`src/rtl/avr_cpu_alu_seq.sv`:
```
// AVR ALU sequencer: runs 8-bit ops in one ALU pass and 16-bit ops in two
// passes through an external byte ALU, merging flags into SREG.
module avr_cpu_alu_seq #(
  parameter logic [7:0] SREG_RESET = 8'h00
) (
  input  logic        clk,
  input  logic        rst_n,
  input  logic        start,
  input  logic [3:0]  op,
  input  logic        wide,
  input  logic        use_carry,
  input  logic [15:0] a,
  input  logic [15:0] b,
  input  logic        sreg_we,
  input  logic [7:0]  sreg_wdata,
  output logic        busy,
  output logic        done,
  output logic [15:0] result,
  output logic [7:0]  sreg,
  output logic [3:0]  alu_opcode,
  output logic        alu_use_carry,
  output logic [7:0]  alu_r_in,
  output logic [7:0]  alu_d_in,
  output logic [7:0]  alu_status_in,
  input  logic [7:0]  alu_out,
  input  logic [7:0]  alu_status_out
);

  typedef enum logic [1:0] {
    S_IDLE,
    S_LO,
    S_HI,
    S_FIN
  } state_t;

  state_t      r_state;
  state_t      w_next;
  logic        w_accept;
  logic        w_busy;

  logic [3:0]  r_op;
  logic        r_wide;
  logic        r_uc;
  logic [15:0] r_a;
  logic [15:0] r_b;
  logic [7:0]  r_sreg;
  logic [15:0] r_result;
  logic [7:0]  r_lo_st;
  logic [7:0]  r_lo_out;

  always_ff @(posedge clk or negedge rst_n) begin
    if (!rst_n) r_state <= S_IDLE;
    else        r_state <= w_next;
  end

  always_comb begin
    w_next        = r_state;
    w_accept      = 1'b0;
    w_busy        = 1'b0;
    done          = 1'b0;
    alu_opcode    = 4'h0;
    alu_use_carry = 1'b0;
    alu_r_in      = 8'h00;
    alu_d_in      = 8'h00;
    alu_status_in = r_sreg;
    unique case (r_state)
      S_IDLE: begin
        if (start) begin
          w_accept = 1'b1;
          w_next   = S_LO;
        end
      end
      S_LO: begin
        w_busy        = 1'b1;
        alu_opcode    = r_op;
        alu_use_carry = r_uc;
        alu_r_in      = r_a[7:0];
        alu_d_in      = r_b[7:0];
        w_next        = r_wide ? S_HI : S_FIN;
      end
      S_HI: begin
        // High byte always chains the low byte's carry/borrow
        w_busy        = 1'b1;
        alu_opcode    = r_op;
        alu_use_carry = 1'b1;
        alu_r_in      = r_a[15:8];
        alu_d_in      = r_b[15:8];
        alu_status_in = r_lo_st;
        w_next        = S_FIN;
      end
      S_FIN: begin
        done = 1'b1;
        if (start) begin
          w_accept = 1'b1;
          w_next   = S_LO;
        end else begin
          w_next = S_IDLE;
        end
      end
      default: w_next = S_IDLE;
    endcase
  end

  assign busy = w_busy;

  always_ff @(posedge clk or negedge rst_n) begin
    if (!rst_n) begin
      r_op     <= 4'h0;
      r_wide   <= 1'b0;
      r_uc     <= 1'b0;
      r_a      <= 16'h0000;
      r_b      <= 16'h0000;
      r_sreg   <= SREG_RESET;
      r_result <= 16'h0000;
      r_lo_st  <= 8'h00;
      r_lo_out <= 8'h00;
    end else begin
      if (w_accept) begin
        r_op   <= op;
        r_wide <= wide;
        r_uc   <= use_carry;
        r_a    <= a;
        r_b    <= b;
      end
      if (sreg_we && !w_busy) r_sreg <= sreg_wdata;
      if (r_state == S_LO) begin
        if (r_wide) begin
          r_lo_st  <= alu_status_out;
          r_lo_out <= alu_out;
        end else begin
          r_sreg   <= alu_status_out;
          r_result <= {8'h00, alu_out};
        end
      end
      if (r_state == S_HI) begin
        // Z spans both bytes; H/T/I keep their pre-op values
        r_result <= {alu_out, r_lo_out};
        r_sreg   <= {r_sreg[7:5], alu_status_out[4:2],
                     alu_status_out[1] & r_lo_st[1],
                     alu_status_out[0]};
      end
    end
  end

  assign result = r_result;
  assign sreg   = r_sreg;

endmodule

```
`config.mk`:
```
export PLATFORM = asap7
export DESIGN_NAME = avr_cpu_alu_seq
export DESIGN_NICKNAME = d
export VERILOG_FILES = /design/src/rtl/avr_cpu_alu_seq.sv
export SDC_FILE = /design/constraint.sdc
export NUM_CORES = 1
export LEC_CHECK = 0
export BUFFER_PORTS_ARGS = -buffer_cell BUFx4_ASAP7_75t_R
export CAP_MARGIN = 10
export CORE_MARGIN = 0.5
export CORE_UTILIZATION = 57
export CORNER = BC
export DETAILED_ROUTE_END_ITERATION = 10
export PLACE_DENSITY = 0.87
export SETUP_SLACK_MARGIN = 30.0
export SLEW_MARGIN = 20
export SYNTH_ARGS = -nofsm -noshare
export SYNTH_HDL_FRONTEND = slang
export SYNTH_SLANG_ARGS = --single-unit
```
`constraint.sdc`:
```
# times in ps, capacitances in fF
create_clock -name clk -period 525 [get_ports clk]
set_input_delay 105 -clock clk [delete_from_list [all_inputs] [get_ports clk]]
set_output_delay 105 -clock clk [all_outputs]
set_load 3 [all_outputs]
```
==> results of run 1 <==
-- cells by family (layout without fill, tap and decap cells) --
kind of cell / count (synthesis) / after routing / share of synthesized area [%]
AO/OA/AOI/OAI: 115 / 115 / 22.0
AND/OR/NAND/NOR: 99 / 99 / 15.8
flip-flops: 80 / 80 / 53.4
buffers and inverters: 63 / 175 / 8.42
other: 1 / 80 / 0.0770
XOR/XNOR: 1 / 1 / 0.308
-- power by group through the flow --
stage          registers, mW  logic, mW  clock network, mW
2_1_floorplan          0.485      0.652                  0
3_3_place_gp           0.506      0.791                  0
3_5_place_dp           0.508      0.800                  0
4_1_cts                0.501      0.803              0.130
5_1_grt                0.508      0.831              0.137
6_report               0.502      0.804              0.130
-- through the flow --
| stage | util (%) | area, sq um | instances | hold slack [ps] | setup WS (ps) |
|---|---|---|---|---|---|
| after detailed placement | 74.2 | 71.6 | 606 | 40.5 | 180 |
| after global routing | 75.6 | 73.0 | 622 | 40.8 | 107 |
| after floorplan | - | 60.2 | 438 | 39.5 | 258 |
| after CTS | 75.6 | 73.0 | 622 | 39.0 | 123 |
| final | 75.6 | 73.0 | 622 | 38.3 | 121 |
| after global placement | 74.2 | 71.6 | 606 | 40.1 | 184 |
-- final timing paths --
path,slack (ps),endpoint,depth (start not counted),startpoint
setup reg to reg,221,r_b[14],4,r_state[0]
hold / removal,38,result[0],1,r_lo_out[0]
max in group asynchronous,399,r_uc,1,rst_n
hold reg to reg,38,result[0],1,r_lo_out[0]
setup / recovery,121,alu_d_in[7],4,r_state[0]
min in group asynchronous,63,r_lo_st[5],1,rst_n
-- per-layer routing --
metal | track usage (%) | vias up | wire length, microns
M1 | - | 1506 | -
M2 | 25.5 | 2212 | 373
M3 | 21.4 | 337 | 525
M4 | 3.91 | 71 | 139
M5 | 4.45 | 0 | 53
M6 | 0 | 0 | 0
M7 | 0 | - | 0
-- registers in the layout, summed over array words and instances (netlist names) --
| name | count |
|---|---|
| r_lo_st | 8 |
| r_a | 16 |
| r_lo_out | 8 |
| r_state | 2 |
| result | 16 |
| r_op | 4 |
| sreg | 8 |
| r_wide | 1 |
| r_b | 16 |
| r_uc | 1 |
-- layout make-up --
cell class                 instances  share of cell area (%)
sequential                        80                    41.5
multi-input combinational        215                    29.6
timing repair buffer             121                    17.0
tie                               80                    4.79
tap                               72                    2.87
inverter                          38                    2.34
clock buffer                      10                    1.22
clock inverter                     6                   0.699
-- layout by cell type (no fill, tap or decap), types with 2 or more instances in the layout --
cell / n
BUFx4_ASAP7_75t_R: 120
DFFASRHQNx1_ASAP7_75t_R: 80
TIEHIx1_ASAP7_75t_R: 80
NOR2x1_ASAP7_75t_R: 41
INVx1_ASAP7_75t_R: 36
AO21x1_ASAP7_75t_R: 36
NAND2x1_ASAP7_75t_R: 28
OA21x2_ASAP7_75t_R: 26
OAI22x1_ASAP7_75t_R: 16
OA211x2_ASAP7_75t_R: 13
OR4x1_ASAP7_75t_R: 10
BUFx2_ASAP7_75t_R: 9
AO32x1_ASAP7_75t_R: 8
AOI21x1_ASAP7_75t_R: 8
AND3x1_ASAP7_75t_R: 6
OR3x1_ASAP7_75t_R: 4
AO21x2_ASAP7_75t_R: 4
INVx3_ASAP7_75t_R: 3
AO221x1_ASAP7_75t_R: 3
OR2x2_ASAP7_75t_R: 3
INVx4_ASAP7_75t_R: 3
AND2x2_ASAP7_75t_R: 2
OR3x2_ASAP7_75t_R: 2
AND2x4_ASAP7_75t_R: 2
-- worst max-delay path, cell delays in order (launching register included) --
cell and delay [ps]:
DFFASRHQNx1_ASAP7_75t_R 95, NAND2x1_ASAP7_75t_R 74, BUFx6f_ASAP7_75t_R 33, OAI22x1_ASAP7_75t_R 13
BUFx4_ASAP7_75t_R 26
==> load_flow_metrics.sql, run 1 <==
INSERT INTO impl_metrics (metric_group, metric, value, unit) VALUES
('run_status', 'outcome', 'finished clean', ''),
('floorplan', 'initial_core_util', '58.8', '%'),
('floorplan', 'die_wd', '11.0', 'microns'),
('logic_synthesis', 'netlist_top_cells_count', 'DFFASRHQNx1_ASAP7_75t_R (80), NOR2x1_ASAP7_75t_R (41), AO21x1_ASAP7_75t_R (36), INVx1_ASAP7_75t_R (36), NAND2x1_ASAP7_75t_R (28)', ''),
('power_and_ir_drop', 'comb_power_share', '56.0', '%'),
('final_layout', 'n_antenna_cell', '0', ''),
('logic_synthesis', 'seq_area_frac_synth', '53.4', '%'),
('floorplan', 'design.die.area', '121', 'sq um'),
('worst_setup_path', 'critical_path_peak_fanout', '24', ''),
('final_layout', 'nFillCells', '503', ''),
('logic_synthesis', 'netlist_area', '56.8', 'sq um'),
('timing', 'timing.final.crit_period', '404', 'ps'),
('timing', 'fmax', '2470', 'MHz'),
('timing', 'timing_worst_slew_pin_value', '192', 'ps'),
('final_layout', 'drive_above_1_share', '34.7', '%'),
('logic_synthesis', 'avgSynthCellArea', '0.158', 'sq um'),
('route', 'routed-via-count', '4126', ''),
('cts', 'cts_hold_buffers', '0', ''),
('timing', 'rsz0062_at_grt', 'false', ''),
('floorplan', 'core_area', '96.6', 'sq um'),
('cts', 'cts.sinks', '80', ''),
('timing', 'timing.slew.headroom', '40.1', '%'),
('timing', 'timing.final.setup_violations', '0', ''),
('placed_design', 'buffers_on_ports', '120', ''),
('power_and_ir_drop', 'power.internal', '0.855', 'mW'),
('power_and_ir_drop', 'p_clk_share', '9.0', '%'),
('cts', 'cts.root.buffer_cell', 'BUFx2_ASAP7_75t_R', ''),
('grt', 'pin_count_of_the_biggest_net_entering_global_routing', '81', ''),
('route', 'drc', '0', ''),
('cts', 'cts_post_setup_buffers_inserted', '0', ''),
('route', 'dr.pass1.iters', '4', ''),
('timing', 'tns', '0', 'ps'),
('grt', 'grt_use_total', '11.1', '%'),
('final_layout', 'layout.nets', '611', ''),
('grt', 'grt_pass1_vias', '3993', ''),
('power_and_ir_drop', 'power_leakage', '33.7', 'nW'),
('route', 'vias_per_cell', '6.63', ''),
('cts', 'post_cts_resize_count', '0', ''),
('cts', 'h_tree_levels', '3', ''),
('grt', 'globalRoute.totalOverflow', '0', ''),
('floorplan', 'die_y', '11.0', 'microns'),
('floorplan', 'rows', '36', ''),
('cts', 'cts_made_buffers', '9', ''),
('logic_synthesis', 'synth_largest_type_area_fraction', '53.4', '%'),
('final_layout', 'areaGrowthSynthToFinish', '28.7', '%'),
('timing', 'timing.final.max_slew_violations', '0', ''),
('cts', 'insertion_delay', '48', 'ps'),
('route', 'wirelength', '1090', 'microns'),
('logic_synthesis', 'yosys_reg_bits', '80', ''),
('cts', 'clock_tree_from_tritoncts', 'done', ''),
('logic_synthesis', 'ys_warn_count', '1', ''),
('final_layout', 'multiInputGateArea', '21.6', 'sq um'),
('timing', 'hold_violations', '0', ''),
('cts', 'buffers_from_clock_root_to_sink_at_most', '2', ''),
('route', 'route.antenna.remaining_nets', '0', ''),
('placed_design', 'gpl.final_weighted_congestion', '0.575', ''),
('grt', 'wire_length_of_the_first_global_routing_pass', '1770', 'microns'),
('power_and_ir_drop', 'power_switching_share', '40.4', '%'),
('worst_setup_path', 'crit_type', 'reg -> out', ''),
('logic_synthesis', 'yosys.cell_types.count', '29', ''),
('worst_setup_path', 'cp_data_required_time', '420', 'ps'),
('timing', 'fin_crit_sh', '77.0', '%'),
('logic_synthesis', 'netlist_instances', '359', ''),
('cts', 'cts.reportedPaths.clkPinSlew', '31', 'ps'),
('logic_synthesis', 'synth.area.top_cells', 'DFFASRHQNx1_ASAP7_75t_R (53%), NOR2x1_ASAP7_75t_R (6.3%), AO21x1_ASAP7_75t_R (5.5%)', ''),
('power_and_ir_drop', 'p_seq_share', '35.0', '%'),
('logic_synthesis', 'async_sr_flop_fraction', '100', '%'),
('logic_synthesis', 'ys_dominant_reg_cell', 'DFFASRHQNx1_ASAP7_75t_R', ''),
('power_and_ir_drop', 'power_density', '19700', 'mW/mm^2'),
('flow_run', 'drv.max_cap_violation_count', '0', ''),
('floorplan', 'pin_count', '121', '');
No activity file was read; power rests on OpenSTA's default activity.
==> inputs of run 2 (changes only) <==
--- a/config.mk
+++ b/config.mk
@@ -8,10 +8,10 @@
 export BUFFER_PORTS_ARGS = -buffer_cell BUFx4_ASAP7_75t_R
 export CAP_MARGIN = 10
 export CORE_MARGIN = 0.5
-export CORE_UTILIZATION = 57
+export CORE_UTILIZATION = 54
 export CORNER = BC
 export DETAILED_ROUTE_END_ITERATION = 10
-export PLACE_DENSITY = 0.87
+export PLACE_DENSITY = 0.83
 export SETUP_SLACK_MARGIN = 30.0
 export SLEW_MARGIN = 20
 export SYNTH_ARGS = -nofsm -noshare
==> constraint.sdc (replaced) <==
# times in ps, capacitances in fF
create_clock -name clk -period 412 [get_ports clk]
set_input_delay 82.4 -clock clk [delete_from_list [all_inputs] [get_ports clk]]
set_output_delay 82.4 -clock clk [all_outputs]
set_load 3 [all_outputs]
==> run 2 against run 1 <==
Effect of this change:
- hold slack lost 0.99 ps
- clock skew decreased by 0.92 ps
- sequential cell count did not move
- global-route usage fell by 0.36 points
- utilization down 3.5 points
- total power grew 29%
- via count fell by 1.7%
- cell area is 0.70% higher
- count of clock-buffer cells in the layout grew 5
- combinational power grew 29%
- critical path depth rose by 1
- die area grew 5.0%
- critical endpoint is now alu_status_in[0]
==> load_flow_metrics.sql, run 2 (same netlist as run 1, synthesis figures left out) <==
INSERT INTO impl_metrics (metric_group, metric, value, unit) VALUES
('cts', 'h_tree_levels', '3', ''),
('route', 'drc', '0', ''),
('worst_setup_path', 'cp_num_buf_inv', '2', ''),
('grt', 'grt-busiest-layer', 'M2', ''),
('route', 'drt-initial-drc-count', '137', ''),
('grt', 'm4_capacity_usage_during_global_routing', '3.62', '%'),
('power_and_ir_drop', 'power.internal', '1.13', 'mW'),
('worst_setup_path', 'critical_path.slowest_cell', 'DFFASRHQNx1_ASAP7_75t_R', ''),
('worst_setup_path', 'crit_type', 'reg -> out', ''),
('timing', 'timing.final.max_slew_violations', '0', ''),
('worst_setup_path', 'cp_data_required_time', '330', 'ps'),
('final_layout', 'final-seq-area', '30.3', 'sq um'),
('power_and_ir_drop', 'p_clk_share', '10.3', '%'),
('grt', 'wire_length_of_the_first_global_routing_pass', '1740', 'microns'),
('placed_design', 'place_ws', '123', 'ps'),
('cts', 'clock_tree_from_tritoncts', 'done', ''),
('grt', 'grt_use_m3', '20.7', '%'),
('timing', 'worst_slack_setup_final', '65.0', 'ps'),
('grt', 'globalRoute.totalOverflow', '0', ''),
('flow_run', 'drv.max_cap_violation_count', '0', ''),
('grt', 'grt_pass1_vias', '3854', ''),
('cts', 'cts.root.buffer_cell', 'BUFx2_ASAP7_75t_R', ''),
('power_and_ir_drop', 'power_density', '25100', 'mW/mm^2'),
('timing', 'tns', '0', 'ps'),
('power_and_ir_drop', 'comb_power_share', '56.0', '%'),
('route', 'routedWlPerCell', '1.71', 'microns'),
('timing', 'fin_crit_sh', '84.2', '%'),
('power_and_ir_drop', 'power_leakage', '34.1', 'nW'),
('min_path', 'hold_path.class', 'reg -> reg', ''),
('cts', 'cts_made_buffers', '9', ''),
('timing', 'timing.final.crit_period', '347', 'ps'),
('floorplan', 'core_area', '102', 'sq um'),
('cts', 'insertion_delay', '46', 'ps'),
('final_layout', 'mostFrequentLayoutCell', 'BUFx4_ASAP7_75t_R', ''),
('grt', 'grt_use_total', '10.8', '%'),
('route', 'dr.pass1.iters', '4', ''),
('final_layout', 'n_antenna_cell', '0', ''),
('power_and_ir_drop', 'power_switching_share', '39.1', '%'),
('final_layout', 'nFillCells', '539', ''),
('cts', 'buffers_from_clock_root_to_sink_at_most', '2', ''),
('floorplan', 'rows', '37', ''),
('placed_design', 'placed_standard_cell_area', '71.8', 'sq um'),
('worst_setup_path', 'critical_path.startpoint_type', 'register', ''),
('timing', 'hold_violations', '0', ''),
('power_and_ir_drop', 'vdd_ir_drop_max', '9850', 'uV'),
('worst_setup_path', 'path_cells', 'INVx3 -> AND2x2 -> NAND2x1 -> OA21x2 -> BUFx4', ''),
('route', 'route.antenna.remaining_nets', '0', ''),
('floorplan', 'die_y', '11.3', 'microns'),
('final_layout', 'layout.cells.most_common_list', 'BUFx4_ASAP7_75t_R (120), DFFASRHQNx1_ASAP7_75t_R (80), TIEHIx1_ASAP7_75t_R (80)', ''),
('final_layout', 'fin_area', '73.6', 'sq um'),
('cts', 'cts.reportedPaths.clkPinSlew', '27', 'ps'),
('final_layout', 'drive_above_1_share', '35.0', '%'),
('cts', 'cts_hold_buffers', '0', ''),
('power_and_ir_drop', 'power.net_switching', '0.723', 'mW'),
('grt', 'pin_count_of_the_biggest_net_entering_global_routing', '81', ''),
('timing', 'timing_worst_slew_pin_value', '180', 'ps'),
('final_layout', 'multiInputGateArea', '21.6', 'sq um'),
('run_status', 'outcome', 'finished clean', ''),
('grt', 'grtUsagem2', '25.2', '%'),
('timing', 'finalClockSkew', '3.42', 'ps'),
('timing', 'timing.slew.headroom', '43.9', '%'),
('worst_setup_path', 'setup.worst_path.end_class', 'primary output', ''),
('timing', 'fmax', '2880', 'MHz'),
('route', 'vias_per_cell', '6.48', ''),
('final_layout', 'areaGrowthSynthToFinish', '29.6', '%'),
('cts', 'post_cts_resize_count', '0', ''),
('timing', 'timing.final.setup_violations', '0', ''),
('placed_design', 'place.detailed.hpwl', '769', 'microns'),
('placed_design', 'buffers_on_ports', '120', ''),
('worst_setup_path', 'delay_contributed_by_the_slowest_stage_of_the_critical_path', '68', 'ps'),
('cts', 'cts_post_setup_buffers_inserted', '0', ''),
('worst_setup_path', 'timing.critical_path.max_delay_family', 'simple AND/OR/NAND/NOR gates', ''),
('floorplan', 'die_wd', '11.3', 'microns'),
('placed_design', 'gpl.final_weighted_congestion', '0.549', ''),
('power_and_ir_drop', 'p_seq_share', '33.7', '%'),
('floorplan', 'initial_core_util', '55.7', '%'),
('floorplan', 'pin_count', '121', ''),
('cts', 'cts.sinks', '80', ''),
('floorplan', 'design.die.area', '127', 'sq um'),
('worst_setup_path', 'critical_path_peak_fanout', '25', ''),
('route', 'wirelength', '1070', 'microns'),
('worst_setup_path', 'critPathArrivalTime', '265', 'ps'),
('final_layout', 'layout.nets', '613', ''),
('route', 'routed-via-count', '4057', ''),
('timing', 'rsz0062_at_grt', 'false', '');
[run 2: cell count changes in the layout (fill, tap and decap cells not counted), sizes merged]
| cell | previous run | this run |
|---|---|---|
| BUF | 131 | 138 |
| INV | 44 | 39 |
[run 2: metrics by stage]
| step | total power [mW] | util [%] | cells | hold slack (ps) |
|---|---|---|---|---|
| 6_report | 1.85 | 72.1 | 626 | 37.3 |
| 5_1_grt | 1.91 | 72.1 | 626 | 39.4 |
| 4_1_cts | 1.85 | 72.1 | 626 | 38.6 |
| 3_5_place_dp | 1.67 | 70.4 | 610 | 40.8 |
| 3_3_place_gp | 1.65 | 70.4 | 610 | 39.9 |
| 2_1_floorplan | 1.45 | - | 438 | 39.5 |
[run 2: final timing paths]
kind                                         end  slack (ps)  cells past startpoint   startpoint
worst min register to register         result[3]          37                      1  r_lo_out[3]
worst min-delay path                   result[3]          37                      1  r_lo_out[3]
min in group asynchronous             r_lo_st[5]          47                      1        rst_n
worst max-delay path            alu_status_in[0]          65                      5   r_state[1]
worst max register to register            r_a[5]         157                      4   r_state[1]
max in group asynchronous                r_op[1]         310                      1        rst_n
[run 2: area by class of cell]
cell class                      instances  share of cell area (%)
Timing Repair Buffer                  123                    17.0
Tie cell                               80                    4.76
Sequential cell                        80                    41.2
Tap cell                               74                    2.93
Clock inverter                          1                  0.0991
Clock buffer                           15                    2.26
Inverter                               38                    2.32
Multi-Input combinational cell        215                    29.4
[run 2: power groups by stage]
stage               Sequential, mW  Combinational (mW)  Clock [mW]
finish                       0.624                1.04       0.190
global route                 0.631                1.08       0.201
CTS                          0.624                1.04       0.192
detailed placement           0.633                1.03           0
global placement             0.630                1.02           0
floorplan                    0.618               0.831           0
[run 2: routing by layer]
layer	vias up	share of wire [%]	wire, microns
M7	-	0	0
M6	0	0	0
M5	0	4.3	46
M4	69	13	139
M3	339	49	521
M2	2139	34	362
M1	1510	-	-
==> inputs of run 3 (changes only) <==
--- a/config.mk
+++ b/config.mk
@@ -5,6 +5,7 @@
 export SDC_FILE = /design/constraint.sdc
 export NUM_CORES = 1
 export LEC_CHECK = 0
+export ABC_AREA = 1
 export BUFFER_PORTS_ARGS = -buffer_cell BUFx4_ASAP7_75t_R
 export CAP_MARGIN = 10
 export CORE_MARGIN = 0.5
==> constraint.sdc (replaced) <==
# times in ps, capacitances in fF
create_clock -name clk -period 328 [get_ports clk]
set_input_delay 65.6 -clock clk [delete_from_list [all_inputs] [get_ports clk]]
set_output_delay 65.6 -clock clk [all_outputs]
set_load 3 [all_outputs]
==> run 3 against run 2 <==
Effect of this change:
- cell count rose by 13%
- register-to-register slack worse by 65 ps
- cell area rose by 7.0%
- highest routed layer unchanged
- critical path depth rose by 1
- largest power group unchanged
- die area is 6.2% higher
- largest cell class unchanged
- critical path type unchanged
- sequential power grew 21%
- sequential share of layout area down 2.7 points
- via count up 4.9%
==> load_flow_metrics.sql, run 3 <==
INSERT INTO impl_metrics (metric_group, metric, value, unit) VALUES
('worst_setup_path', 'critical_path_peak_fanout', '34', ''),
('final_layout', 'stdcell_count', '708', ''),
('timing', 'timing.slew.headroom', '44.2', '%'),
('worst_setup_path', 'cp_data_required_time', '262', 'ps'),
('floorplan', 'design.die.area', '134', 'sq um'),
('final_layout', 'layout.cells.most_common_list', 'BUFx4_ASAP7_75t_R (120), INVx1_ASAP7_75t_R (91), DFFASRHQNx1_ASAP7_75t_R (80), TIEHIx1_ASAP7_75t_R (80), NAND2x1_ASAP7_75t_R (63)', ''),
('floorplan', 'pin_count', '121', ''),
('placed_design', 'gpl.final_weighted_congestion', '0.551', ''),
('cts', 'insertion_delay', '47', 'ps'),
('floorplan', 'rows', '39', ''),
('cts', 'h_tree_levels', '3', ''),
('timing', 'fin_crit_sh', '86.7', '%'),
('cts', 'cts.root.buffer_cell', 'BUFx2_ASAP7_75t_R', ''),
('timing', 'rsz0062_at_grt', 'false', ''),
('logic_synthesis', 'seq_area_frac_synth', '50.0', '%'),
('final_layout', 'n_antenna_cell', '0', ''),
('flow_run', 'drv.max_cap_violation_count', '0', ''),
('worst_setup_path', 'crit_type', 'reg -> out', ''),
('min_path', 'hold_path.class', 'in -> async', ''),
('floorplan', 'initial_core_util', '54.7', '%'),
('worst_setup_path', 'regToRegSetupSlack', '92', 'ps'),
('power_and_ir_drop', 'power_leakage', '36.4', 'nW'),
('grt', 'globalRoute.totalOverflow', '0', ''),
('timing', 'fmax', '3520', 'MHz'),
('worst_setup_path', 'delay_contributed_by_the_slowest_stage_of_the_critical_path', '52', 'ps'),
('timing', 'finalClockSkew', '3.75', 'ps'),
('floorplan', 'die_y', '11.6', 'microns'),
('floorplan', 'core_area', '111', 'sq um'),
('logic_synthesis', 'netlist_area', '60.6', 'sq um'),
('route', 'routed-via-count', '4255', ''),
('logic_synthesis', 'yosys.cell_types.count', '19', ''),
('timing', 'timing.final.max_slew_violations', '0', ''),
('placed_design', 'placed_cells', '689', ''),
('logic_synthesis', 'yosys_reg_bits', '80', ''),
('worst_setup_path', 'setup.worst_path.end_class', 'primary output', ''),
('worst_setup_path', 'critical_path.startpoint_type', 'register', ''),
('timing', 'tns', '0', 'ps'),
('worst_setup_path', 'critPathArrivalTime', '219', 'ps'),
('route', 'wirelength', '1090', 'microns'),
('final_layout', 'layout.nets', '691', ''),
('cts', 'cts.sinks', '80', ''),
('route', 'drc', '0', ''),
('power_and_ir_drop', 'p_clk_share', '8.6', '%'),
('timing', 'timing.final.setup_violations', '0', ''),
('power_and_ir_drop', 'power_switching_share', '41.1', '%'),
('power_and_ir_drop', 'comb_power_share', '60.5', '%'),
('grt', 'pin_count_of_the_biggest_net_entering_global_routing', '81', ''),
('logic_synthesis', 'netlist_top_cells_count', 'INVx1_ASAP7_75t_R (91), DFFASRHQNx1_ASAP7_75t_R (80), NAND2x1_ASAP7_75t_R (63)', ''),
('timing', 'timing_worst_slew_pin_value', '178', 'ps'),
('route', 'dr.pass1.iters', '3', ''),
('logic_synthesis', 'async_sr_flop_fraction', '100', '%'),
('floorplan', 'die_wd', '11.6', 'microns'),
('placed_design', 'buffers_on_ports', '120', ''),
('route', 'route.antenna.remaining_nets', '0', ''),
('cts', 'buffers_from_clock_root_to_sink_at_most', '2', ''),
('worst_setup_path', 'critical_path.slowest_cell', 'DFFASRHQNx1_ASAP7_75t_R', ''),
('run_status', 'outcome', 'finished clean', ''),
('logic_synthesis', 'avgSynthCellArea', '0.141', 'sq um'),
('cts', 'clock_tree_from_tritoncts', 'done', ''),
('worst_setup_path', 'path_cells', 'INVx1 -> NAND2x1 -> BUFx4f -> NOR2x1 -> AO21x1 -> BUFx4', ''),
('worst_setup_path', 'r2r_start', 'r_state[0]', ''),
('cts', 'cts_hold_buffers', '0', ''),
('logic_synthesis', 'most_frequently_used_cell_type_in_the_post_synthesis_netlist', 'INVx1_ASAP7_75t_R', ''),
('final_layout', 'areaGrowthSynthToFinish', '29.7', '%'),
('final_layout', 'drive_above_1_share', '31.1', '%'),
('logic_synthesis', 'ys_dominant_reg_cell', 'DFFASRHQNx1_ASAP7_75t_R', ''),
('final_layout', 'mostFrequentLayoutCell', 'BUFx4_ASAP7_75t_R', ''),
('logic_synthesis', 'netlist_instances', '430', ''),
('logic_synthesis', 'ys_warn_count', '1', ''),
('route', 'routedWlPerCell', '1.55', 'microns'),
('worst_setup_path', 'reg2regPathDepth', '7', ''),
('timing', 'hold_violations', '0', ''),
('grt', 'grt_use_total', '10.6', '%'),
('power_and_ir_drop', 'power_density', '31200', 'mW/mm^2'),
('logic_synthesis', 'synth_largest_type_area_fraction', '50.0', '%'),
('power_and_ir_drop', 'power.internal', '1.45', 'mW'),
('worst_setup_path', 'critical_path_depth', '6', ''),
('worst_setup_path', 'cp_num_buf_inv', '3', ''),
('power_and_ir_drop', 'power.net_switching', '1.01', 'mW'),
('power_and_ir_drop', 'vdd_ir_drop_max', '11900', 'uV'),
('final_layout', 'final_util', '71.0', '%'),
('placed_design', 'place.detailed.hpwl', '777', 'microns'),
('grt', 'grt_pass1_vias', '4192', ''),
('grt', 'wire_length_of_the_first_global_routing_pass', '1870', 'microns'),
('worst_setup_path', 'worst_reg2reg_path_endpoint', 'result[1]', ''),
('cts', 'cts_made_buffers', '9', ''),
('power_and_ir_drop', 'p_seq_share', '30.9', '%'),
('cts', 'cts.reportedPaths.clkPinSlew', '29', 'ps'),
('logic_synthesis', 'synth.area.top_cells', 'DFFASRHQNx1_ASAP7_75t_R (50%), NAND2x1_ASAP7_75t_R (9.1%), OA21x2_ASAP7_75t_R (7.7%)', ''),
('route', 'drt-initial-drc-count', '60', ''),
('timing', 'timing.final.crit_period', '284', 'ps'),
('route', 'vias_per_cell', '6.01', ''),
('logic_synthesis', 'synthDominantAreaCellType', 'DFFASRHQNx1_ASAP7_75t_R', ''),
('worst_setup_path', 'timing.critical_path.max_delay_family', 'buffers and inverters', '');
run 3: cell type report:
type	count	area (sq um)
inverter	91	3.98
tie	80	3.50
multi-input combinational	235	24.1
clock buffer	12	1.14
fill	607	32.2
sequential	80	30.3
timing repair buffer	128	13.0
clock inverter	4	0.321
tap	78	2.27
run 3: cells by family (layout without fill, tap and decap cells):
kind of cell | count (synthesis) | after routing | share of synthesized area, %
AND/OR/NAND/NOR | 117 | 117 | 18.6
AO/OA/AOI/OAI | 115 | 115 | 20.3
buffers and inverters | 114 | 235 | 10.2
flip-flops | 80 | 80 | 50.0
XOR/XNOR | 3 | 3 | 0.793
other | 1 | 80 | 0.0721
run 3: worst max-delay path by stage:
stage | endpoint | start
6_report | alu_status_in[5] | r_state[1]
5_1_grt | alu_status_in[1] | r_state[0]
4_1_cts | alu_status_in[3] | r_state[1]
3_5_place_dp | alu_status_in[1] | r_state[0]
3_3_place_gp | alu_status_in[1] | r_state[0]
2_1_floorplan | alu_status_in[0] | r_state[1]
run 3: timing repair:
action,CTS,global route
gates cloned,0,0
resized for setup,1,1
setup buffers,3,0
setup endpoints to repair,25,2
run 3: per-stage QoR:
| step | hold slack, ps | power [mW] | worst slack (ps) | cell area, sq um |
|---|---|---|---|---|
| after floorplan | 46.8 | 1.88 | 109 | 64.1 |
| after global placement | 46.6 | 2.23 | 74.8 | 76.9 |
| after detailed placement | 46.6 | 2.24 | 70.4 | 76.9 |
| after CTS | 29.4 | 2.46 | 42.2 | 78.7 |
| after global routing | 27.8 | 2.55 | 32.4 | 78.7 |
| final | 29.9 | 2.46 | 43.6 | 78.7 |
run 3: routing by layer:
layer	vias to the layer above	wire [microns]	track usage (%)
M7	-	0	0
M6	0	0	0
M5	0	50	3.94
M4	67	135	4.32
M3	310	532	21.4
M2	2239	375	22.9
M1	1639	-	-
run 3: power groups by stage:
stage	sequential, mW	combinational (mW)	clock (mW)
final	0.758	1.48	0.212
after global routing	0.769	1.55	0.226
after CTS	0.759	1.49	0.215
after global placement	0.777	1.45	0
after floorplan	0.758	1.12	0
after detailed placement	0.781	1.46	0
